[config.mk]
export PLATFORM = ihp-sg13g2
export DESIGN_NAME = alu_seq
export DESIGN_NICKNAME = d
export VERILOG_FILES = /design/src/rtl/alu_seq.sv
export SDC_FILE = /design/constraint.sdc
export NUM_CORES = 1
export LEC_CHECK = 0
export BUFFER_PORTS_ARGS = -buffer_cell sg13g2_buf_4
export CAP_MARGIN = 5
export CELL_PAD_IN_SITES_DETAIL_PLACEMENT = 1
export CELL_PAD_IN_SITES_GLOBAL_PLACEMENT = 1
export CORE_ASPECT_RATIO = 0.6
export CORE_MARGIN = 35
export CORE_UTILIZATION = 25
export DETAILED_ROUTE_END_ITERATION = 16
export PLACE_DENSITY = 0.64
export SLEW_MARGIN = 20
export SYNTH_ARGS = -nofsm -noshare
export SYNTH_HDL_FRONTEND = slang
export SYNTH_SLANG_ARGS = --single-unit
[constraint.sdc]
create_clock -name clk -period 1 [get_ports clk]
set_clock_uncertainty 0.2 [all_clocks]
set_input_delay 0 -clock clk [delete_from_list [all_inputs] [get_ports clk]]
set_output_delay 0 -clock clk [all_outputs]
set_load 0.01 [all_outputs]
[src/rtl/alu_seq.sv]
// alu_seq: sequencer for the nibble-serial 8-bit ALU.
//   Takes one op per valid/ready request, drives the ALU over three cycles
//   (load A, low nibble, high nibble), then offers result + Z/N/H/C flags on
//   a valid/ready response. Illegal op codes skip the ALU and answer at once.
//   Ports: clk, reset (async, active-high); req_* request channel;
//   rsp_* response channel; alu_* ALU control outputs; alu_result/alu_carry
//   from the ALU.
//   Build option: define ALU_SEQ_INCDEC_EN to make op codes 8 (INC) and
//   9 (DEC) legal; otherwise they take the illegal-op path.
module alu_seq #(
    parameter int OP_W = 4
) (
    input  logic            clk,
    input  logic            reset,
    input  logic            req_valid,
    output logic            req_ready,
    input  logic [OP_W-1:0] req_op,
    input  logic [7:0]      req_a,
    input  logic [7:0]      req_b,
    input  logic            req_cy,
    output logic            rsp_valid,
    input  logic            rsp_ready,
    output logic [7:0]      rsp_result,
    output logic            rsp_wr,
    output logic            rsp_z,
    output logic            rsp_n,
    output logic            rsp_h,
    output logic            rsp_c,
    output logic            rsp_err,
    output logic [7:0]      alu_op,
    output logic            alu_la,
    output logic            alu_lb,
    output logic            alu_ne,
    output logic            alu_ci,
    output logic            alu_l,
    output logic            alu_h,
    output logic            alu_r,
    output logic            alu_s,
    output logic            alu_v,
    output logic            alu_res_oe,
    input  logic [7:0]      alu_result,
    input  logic            alu_carry
);
    localparam logic [OP_W-1:0] OP_ADC = OP_W'(1);
    localparam logic [OP_W-1:0] OP_SUB = OP_W'(2);
    localparam logic [OP_W-1:0] OP_SBC = OP_W'(3);
    localparam logic [OP_W-1:0] OP_AND = OP_W'(4);
    localparam logic [OP_W-1:0] OP_XOR = OP_W'(5);
    localparam logic [OP_W-1:0] OP_OR  = OP_W'(6);
    localparam logic [OP_W-1:0] OP_CP  = OP_W'(7);

    typedef enum logic [2:0] {IDLE, LDA, LO, HI, RSP} state_t;

    state_t          state, state_nx;
    logic [OP_W-1:0] op;
    logic [7:0]      a, b;
    logic            cy, hc;
    logic            req_legal, incdec, dec, ne, ci_lo, lr, ls, lv, logic_op, busy;

`ifdef ALU_SEQ_INCDEC_EN
    localparam logic [OP_W-1:0] OP_INC = OP_W'(8);
    localparam logic [OP_W-1:0] OP_DEC = OP_W'(9);
    assign req_legal = req_op <= OP_DEC;
    assign incdec    = op == OP_INC || op == OP_DEC;
    assign dec       = op == OP_DEC;
`else
    assign req_legal = req_op <= OP_CP;
    assign incdec    = 1'b0;
    assign dec       = 1'b0;
`endif

    assign lr       = op == OP_AND;
    assign ls       = op == OP_XOR;
    assign lv       = op == OP_OR;
    assign logic_op = lr || ls || lv;
    assign ne       = op == OP_SUB || op == OP_SBC || op == OP_CP || dec;
    // Carry-in for the low nibble; subtraction is A + ~B + 1 so borrow-in inverts.
    assign ci_lo    = op == OP_ADC ? cy :
                      (op == OP_SUB || op == OP_CP) ? 1'b1 :
                      op == OP_SBC ? !cy : dec;
    assign busy     = state == LO || state == HI;

    assign req_ready = state == IDLE;
    assign rsp_valid = state == RSP;

    always_comb begin
        state_nx = state;
        case (state)
            IDLE:    if (req_valid) state_nx = req_legal ? LDA : RSP;
            LDA:     state_nx = LO;
            LO:      state_nx = HI;
            HI:      state_nx = RSP;
            RSP:     if (rsp_ready) state_nx = IDLE;
            default: state_nx = IDLE;
        endcase
    end

    always_comb begin
        alu_la     = state == LDA;
        alu_lb     = state == LO;
        alu_l      = state == LO;
        alu_h      = state == HI;
        alu_res_oe = state == HI;
        alu_op     = state == LDA ? a : state == LO ? (incdec ? 8'h01 : b) : 8'h00;
        alu_ne     = busy && ne;
        alu_ci     = state == LO ? ci_lo : state == HI ? hc : 1'b0;
        alu_r      = busy && lr;
        alu_s      = busy && ls;
        alu_v      = busy && lv;
    end

    always_ff @(posedge clk or posedge reset) begin
        if (reset) begin
            state      <= IDLE;
            op         <= '0;
            a          <= '0;
            b          <= '0;
            cy         <= 1'b0;
            hc         <= 1'b0;
            rsp_result <= '0;
            rsp_wr     <= 1'b0;
            rsp_z      <= 1'b0;
            rsp_n      <= 1'b0;
            rsp_h      <= 1'b0;
            rsp_c      <= 1'b0;
            rsp_err    <= 1'b0;
        end else begin
            state <= state_nx;
            if (state == IDLE && req_valid) begin
                op <= req_op;
                a  <= req_a;
                b  <= req_b;
                cy <= req_cy;
                if (!req_legal) begin
                    rsp_result <= req_a;
                    rsp_c      <= req_cy;
                    rsp_err    <= 1'b1;
                    rsp_wr     <= 1'b0;
                    rsp_z      <= 1'b0;
                    rsp_n      <= 1'b0;
                    rsp_h      <= 1'b0;
                end
            end
            if (state == LO) hc <= alu_carry;
            if (state == HI) begin
                rsp_result <= alu_result;
                rsp_z      <= alu_result == 8'h00;
                rsp_n      <= ne;
                // With ne=1 the ALU carry is an active-low borrow, so flip it.
                rsp_h      <= logic_op ? lr : hc ^ ne;
                rsp_c      <= incdec ? cy : logic_op ? 1'b0 : alu_carry ^ ne;
                rsp_wr     <= op != OP_CP;
                rsp_err    <= 1'b0;
            end
        end
    end
endmodule

---- Word level (Yosys, flattened, before mapping) ----
Index checks and enable logic that the tools add are counted.
cells by class
  order comparisons ....................... 1
  equal/unequal tests ..................... 15
  muxes and demuxes ....................... 28
  bitwise logic cells ..................... 2
  reductions and logical operators ........ 17
operators with widths
  kind                                                                   number
  8-bit 2-to-1 mux                                                       5
  1-bit 2-to-1 mux                                                       19
  4-bit by 3-bit == test with 1-bit output, second input constant        4
  3-bit case mux with 5 select lines                                     1
  3-bit 2-to-1 mux                                                       3
  4-bit by 2-bit == test with 1-bit output, second input constant        2
  8-bit logical NOT                                                      1
  3-bit by 2-bit == test with 1-bit output, second input constant        2
  1-bit logical OR                                                       6
  1-bit logical AND                                                      5
  4-bit by 1-bit == test with 1-bit output, second input constant        1
  4-bit by 3-bit <= comparator with 1-bit output, second input constant  1
  2-bit != test, second input constant                                   2
  4-bit by 3-bit != test with 1-bit output, second input constant        1
  2-bit AND reduction                                                    2
  3-bit by 1-bit == test with 1-bit output, second input constant        1
  3-bit == test, second input constant                                   1
  3-bit logical NOT                                                      1
  2-bit by 1-bit != test with 1-bit output, second input constant        1
  2-bit nonzero test                                                     1
  1-bit XOR                                                              2
  1-bit logical NOT                                                      1
word-level totals
  register bits ........................... 39
  bits of input ports ..................... 34
  output and inout port bits .............. 34
  logic and storage cells ................. 76

---- Depth between registers and ports, before layout ----
Gate-level depths: netlist (run 1).
  word-level depth ........................ 6
  depth in mapped cells ................... 7
  gate-level depth less buffers ........... 4

---- Worst setup path before layout (run 1) ----
No wires, ideal clock.
  path kind ............................... register -> register
  start ................................... reg state[1]
  end ..................................... reg rsp_result[0]
  setup time .............................. 0.122 ns
  arrival ................................. 0.808 ns
  required time ........................... 0.678 ns
  path slack .............................. -0.130 ns
  cell stages (with the launch flop) ...... 6
  buffers on the path ..................... 1
  period minus slack after synthesis ...... 1.130 ns
  cells stage by stage .................... dfrbpq_1 > buf_8 > nor2_1 > a21oi_2 > nor2_2 > mux2_1
on the way
  word-level cells in the longest chain between the ends .. 4
ends and longest elaborated chain
  element                        line  source
  from (decl)                    54    state_t state, state_nx;
  from (signal assigned)         128   state <= state_nx;
  3-bit logical NOT              129   if (state == IDLE && req_valid) begin
  1-bit logical AND              129
  2-bit nonzero test (no line)   n/a
  2-bit AND reduction (no line)  n/a
  to (signal assigned)           135   rsp_result <= req_a;
  to (signal assigned)           146   rsp_result <= alu_result;
  to (decl)                      23    output logic [7:0] rsp_result,
Several ways; a longest one is shown, not always the timed one.
A chain may end at the register's enable or synchronous reset.

---- Final worst setup path (run 1) ----
  start ................................... reg state[1]
  end ..................................... reg rsp_result[4]
Same word-level chain as after synthesis.

==> results.md, run 1 <==
* Startpoint types: flip-flop
* Max cap viols at 0
* Avg Cell Area, Syn at 19.5 um2
* Worst setup path startpoint: state[1]
* GRT Util Overall at between 4 and 5%
* Total congestion overflow at 0
* Most frequent cell after synthesis: dfrbpq_1
* Power per cell area at 1330 nW/um2
* DRC viols at 0
* Status: finished with violations
* P&R area growth vs syn at 77.6%
* Critical path class: reg -> reg
* Critical path peak fanout at 6
* Nets@finish at 376
* Slew Limit Fails at 0
* DR vias/cell at 5.37
* Yosys cell types at 25
* Final Hold Fails at 0
* Final WS setup at -0.249 ns
* Tap cell count at 0
* CP arrival at around 1.1 ns
* Psw at between 0.002 and 0.0025 W
* Cell area after placement at roughly 4800 um2
* WL/cell at roughly 34 um
* Number of antenna diodes at 0
* Row cnt at 23
* Worst Hold Launch: req_op[3]
* YS warnings at 1
* Register area share after synthesis at between 50% and 60%
* Sequential share of power at 41.8%
* Comb power frac at 45.4%
* Clk buf depth at 2
* Post-detail-place hpwl at 8960 um
* Mapped Area at about 3500 um2
* TritonCTS clock tree: done
* Initial antenna violation count at 0
* Required time of the critical path at roughly 0.85 ns
* Sw frac at 25.9%
* Flops & latches, synth at 39
* # setup viols final at 58
* Failing checks: negative setup slack
* Vias after detailed routing at ~1800
* Largest net degree at the start of global routing at 9
* Top_reg_cell synth: dfrbpq_1
* Finished Cell Area at 6280 um2
* Unrepaired setup endpoints after global routing: true
* Clk pwr share at around an eighth
* Hold slack at between 0.02 and 0.025 ns
* CTS clk-pin slew, worst paths at 0.03 ns
* Die Wd at around 220 um
* Max Fclk at 801 MHz
* Fin crit share at 125%
* Leak Pwr at 485 nW
* Clock period minus worst slack at about 1.2 ns
* Core area at 13300 um2
* Number of routed nets with antenna violations at 0
* GP Congestion at 0.533
* Worst min-delay path class: in -> reg
* CP endpoint kind: flip-flop
* Largest cells by area after synthesis: dfrbpq_1 54%, mux2_1 18%, inv_1 2.9%
* Cell internal pwr at 0.00621 W
* Post-synth top area share at 54.0%
* Vias in the first global route at roughly 2200
* Clk sinks at 39
* Worst vdd ir at 14.9 mV
* Worst flop-to-flop path startpoint: state[1]
* Drt first-iter violations at 48
* First drt pass iteration count at 4
* Die height at roughly 160 um
* I/O pins at 68
* Cts bufs inserted at 9
* Number of cells on the worst hold path at 5
* First-pass GRT wire length at 16500 um
* R2R Setup Slk at -0.25 ns
* Die area at 36300 um2
* Pins over their fanout limit at 0
* Yosys top cell by area: dfrbpq_1
* Routed WL at about 12000 um
* Reg2reg path depth at 6
* Mapped Cells at around 180
* Hold EP: rsp_c
* Max transition margin at 91.2%
* Port Buffers at 67
* Skew-Pair Late Insertion Delay at 0.17 ns
* CTS H-Tree Depth at 3
* Worst-Margin Slew at 0.220 ns
* Starting density of the core at 26.6%
* Most frequent cells after synthesis: 39 x dfrbpq_1, 36 x mux2_1, 19 x inv_1
* Root buffer cell: buf_8
* Share of cells above drive strength 1 at 43.4%
* R2r endpoint: rsp_result[4]
* Synth Net Count at 215
==> through the flow <==
step,power (W),setup WS [ns],utilization (%),cells,setup TNS (ns)
floorplan,0.00482,-0.107,-,181,-2.42
global placement,0.00613,-0.170,36.0,277,-5.32
detailed placement,0.00620,-0.192,36.0,277,-6.73
CTS,0.00803,-0.225,45.8,343,-8.46
global route,0.00878,-0.302,47.2,341,-12.67
finish,0.00838,-0.249,47.2,341,-10.13
==> cells by family after synthesis <==
family          Yosys count  share of synthesized area (%)
compound gates           30                           8.50
buf+inv                  31                           7.23
simple gates             45                           11.8
flops                    39                           54.0
mux                      36                           18.5
==> timing repair <==
action	in CTS	in global routing
pin swaps	18	18
endpoints found under the hold margin	41	0
endpoints found under the setup margin	57	58
resized for setup	59	32
hold buffers	33	0
setup buffers	26	9
==> sequential cells by signal, indices dropped and copies added (netlist names), 3 cells and up <==
register,cells
a,8
b,8
op,4
rsp_result,8
state,3
==> per-layer routing <==
metal | vias up | GRT usage (%) | wire length [um]
Metal5 | - | 0 | 0
Metal4 | 0 | 0 | 34
Metal3 | 9 | 7.60 | 5680
Metal2 | 845 | 9.10 | 5790
Metal1 | 977 | - | -
==> power by group through the flow <==
stage          Clock [W]  Sequential (W)  Combinational (W)
6_report         0.00108         0.00350            0.00380
3_3_place_gp           0         0.00348            0.00266
3_5_place_dp           0         0.00349            0.00271
5_1_grt          0.00114         0.00356            0.00408
4_1_cts          0.00109         0.00348            0.00346
2_1_floorplan          0         0.00338            0.00144
==> cells in the final DEF (no fill, tap or decap), drive strengths merged <==
| cell type | instances |
|---|---|
| nor2b | 3 |
| o21ai | 9 |
| mux2 | 36 |
| dfrbpq | 39 |
| inv | 20 |
| or4 | 1 |
| nor4 | 1 |
| nor2 | 6 |
| nand3b | 3 |
| nand3 | 3 |
| or2 | 2 |
| a21oi | 10 |
| a21o | 2 |
| nor3 | 10 |
| dlygate4sd3 | 33 |
| nand2b | 4 |
| and2 | 3 |
| nand2 | 9 |
| a22oi | 9 |
| buf | 138 |
==> worst max-delay path by stage <==
stage                          to  cells after the start
finish              rsp_result[4]                      6
global route               alu_ci                      6
CTS                     alu_op[0]                      7
detailed placement  rsp_result[4]                      4
global placement    rsp_result[1]                      4
floorplan           rsp_result[3]                      5
==> layout make-up <==
class / instances / area, um2
Multi-Input combinational cell: 111 / 1460
Sequential cell: 39 / 1920
Timing Repair Buffer: 162 / 2570
Clock buffer: 9 / 212
Fill cell: 843 / 7030
Inverter: 19 / 123
Clock inverter: 1 / 5.44
==> worst max-delay path, cell delays in order, from the launching register on <==
cell and delay, ns:
dfrbpq_2 0.23, buf_8 0.09, nand3b_1 0.14, buf_2 0.13
buf_8 0.09, mux2_1 0.13, mux2_1 0.12
No activity file was read; power rests on OpenSTA's default activity.
==> run 2: changes to the inputs <==
PLACE_DENSITY = not set   (was 0.64)
PLACE_DENSITY_LB_ADDON = 0.1   (was not set)
==> run 2 against run 1 <==
Compared with the run above: the flow finishes with violations (negative hold slack, negative setup slack); first-iteration DRC count is 17% higher; setup slack worse by 0.016 ns; sequential power hardly changed; register-to-register slack worse by 0.02 ns; total power hardly changed; die area stayed put; clock power hardly changed; critical path type unchanged; critical endpoint is now rsp_h; highest routed layer is now Metal3.
==> results.md, run 2 (same netlist as run 1, synthesis figures left out) <==
* Status: finished with violations
* Failing checks: negative hold slack, negative setup slack
* Comb power frac at 45.6% (+0.2 points)
* First-pass GRT wire length at 16300 um (-1.1%)
* CTS clk-pin slew, worst paths at 0.03 ns (about the same)
* Worst Hold Launch: req_op[3]
* Pins over their fanout limit at 0 (unchanged)
* CP endpoint kind: flip-flop
* Metal2 Routed Length at 5680 um (-1.9%)
* Critical path class: reg -> reg
* TritonCTS clock tree: done
* Total congestion overflow at 0 (unchanged)
* Crit-path slowest cell: dfrbpq_2
* Cts bufs inserted at 9 (unchanged)
* Max cap viols at 0 (unchanged)
* Final Util at 48.3% (+1.1 points)
* Row cnt at 23 (unchanged)
* Share of cells above drive strength 1 at 41.9% (-1.5 points)
* Worst flop-to-flop path startpoint: state[2]
* Fillers at 853 (+1.2%)
* Final WS setup at -0.264 ns (-0.0156 ns)
* Clk pwr share at 12.9% (about the same)
* Worst-Margin Slew at 0.167 ns (-0.0532 ns)
* Hold slack at -0.00348 ns (-0.0252 ns)
* Max transition margin at 93.3% (+2.1 points)
* Die Wd at 224 um (unchanged)
* Startpoint types: flip-flop
* Power per cell area at 1310 nW/um2 (-2.1%)
* GRT Util Overall at 4.11% (-0.034 points)
* Tap cell count at 0 (unchanged)
* Number of routed nets with antenna violations at 0 (unchanged)
* Clk buf depth at 2 (unchanged)
* Slew Limit Fails at 0 (unchanged)
* Routed WL at 11300 um (-2.3%)
* Drt first-iter violations at 56 (+17%)
* GP Congestion at 0.516 (-3.3%)
* Buf+Inv Stages, Crit Path at 5 (+2)
* Worst min-delay path class: in -> reg
* Largest net degree at the start of global routing at 9 (unchanged)
* Vias in the first global route at 2220 (+0.32%)
* Final Hold Fails at 1 (+1)
* Clk sinks at 39 (unchanged)
* Unrepaired setup endpoints after global routing: true
* CTS H-Tree Depth at 3 (unchanged)
* DR vias/cell at 5.20 (-3.2%)
* Root buffer cell: buf_8
* WL Metal3 at 5570 um (-2.0%)
* Initial antenna violation count at 0 (unchanged)
* Required time of the critical path at 0.85 ns (about the same)
* Largest regs: a x8, b x8, rsp_result x8
* Vias after detailed routing at 1851 (+1.1%)
* Leak Pwr at 473 nW (-2.5%)
* Worst path max stage delay at 0.20 ns (-0.03 ns)
* Fin crit share at 126% (+1.6 points)
* Psw at 0.00214 W (-1.3%)
* Number of antenna diodes at 0 (unchanged)
* WL/cell at 31.6 um (-6.4%)
* Clock period minus worst slack at 1.26 ns (+0.0156 ns)
* Sequential share of power at 41.6% (-0.2 points)
* Starting density of the core at 26.6% (unchanged)
* Port Buffers at 67 (unchanged)
* Cell Chain, Critical Path: buf_1 -> buf_4 -> buf_8 -> nor2_2 -> nand3_1 -> buf_1 -> buf_2 -> or4_1 -> nand3_1
* Worst vdd ir at 14.7 mV (-1.6%)
* Max Fclk at 791 MHz (-1.2%)
* P&R area growth vs syn at 81.6%
* TNS Setup at -9.87 ns (+0.259 ns)
* # setup viols final at 58 (unchanged)
* I/O pins at 68 (unchanged)
* Cell internal pwr at 0.00625 W (+0.57%)
* Most frequent cells in the layout: 59 x buf_4, 36 x mux2_1, 36 x buf_8, 36 x buf_1
* Critical path peak fanout at 4 (-2)
* Delay-heaviest family, CP: buffers and inverters
* First drt pass iteration count at 4 (unchanged)
* Post-detail-place hpwl at 8770 um (-2.1%)
* Commonest non-fill, non-tap cell in the layout: buf_4
* Nets@finish at 391 (+4.0%)
* Sw frac at 25.5% (-0.36 points)
* Worst setup path startpoint: state[2]
* Core area at 13300 um2 (unchanged)
* WL Metal4 at 0 um (-100%)
* DRC viols at 0 (unchanged)
* Die area at 36300 um2 (unchanged)
* Die height at 162 um (unchanged)
* CP arrival at 1.12 ns (+0.02 ns)
* Skew-Pair Late Insertion Delay at 0.17 ns (about the same)
==> run 2: worst paths after layout <==
kind | cells after the start | slack [ns] | to
worst max-delay path | 9 | -0.26 | rsp_h
worst min-delay path | 5 | -0.003 | rsp_c
worst max register to register | 9 | -0.26 | rsp_h
worst min register to register | 2 | 0.10 | rsp_err
max in group asynchronous | 5 | 0.05 | a[5]
min in group asynchronous | 3 | 0.27 | rsp_n
==> run 2: metrics by stage <==
stage,cells,total power [W],instance area (um2),setup slack [ns],hold slack [ns]
after global placement,289,0.00629,4870,-0.136,-0.0267
after CTS,353,0.00811,6160,-0.222,0.000846
final,356,0.00839,6430,-0.264,-0.00348
after global routing,356,0.00884,6430,-0.321,0.0133
after detailed placement,289,0.00630,4870,-0.145,-0.0185
after floorplan,181,0.00482,3570,-0.107,-0.119
==> run 2: per-layer routing <==
metal   track usage, %  up-vias  share of wire (%)
Metal1               -     1010                  -
Metal3            7.62        0                 49
Metal4               0        0                  0
Metal5               0        -                  0
Metal2            8.92      841                 51
==> run 2: area by class of cell <==
cell class              count  area (um2)  share of cell area [%]
multi-input cells         111        1450                    22.6
clock inverters             1        5.44                  0.0847
repair buffers            177        2710                    42.2
inverters                  19         127                    1.98
flip-flops and latches     39        1920                    29.9
clock buffers               9         212                    3.30
==> run 2: power by group through the flow <==
stage               Combinational [W]  Clock (W)  Sequential (W)
floorplan                     0.00144          0         0.00338
global placement              0.00280          0         0.00349
detailed placement            0.00282          0         0.00349
CTS                           0.00352    0.00110         0.00349
global route                  0.00412    0.00116         0.00356
finish                        0.00383    0.00108         0.00349
==> run 2: what timing repair did <==
item	CTS	global route
endpoints found under the setup margin	57	65
pin swaps	15	15
hold buffers	33	0
hold endpoints to repair	39	0
setup buffers	25	10
resized for setup	57	30
==> run 2: tightest hold or removal path, delay by kind of cell <==
kind / cells / cell delay [ns]
and+or+nand+nor: 2 / 0.14
buffers and inverters: 1 / 0.06
AOI/OAI and AO/OA: 2 / 0.11
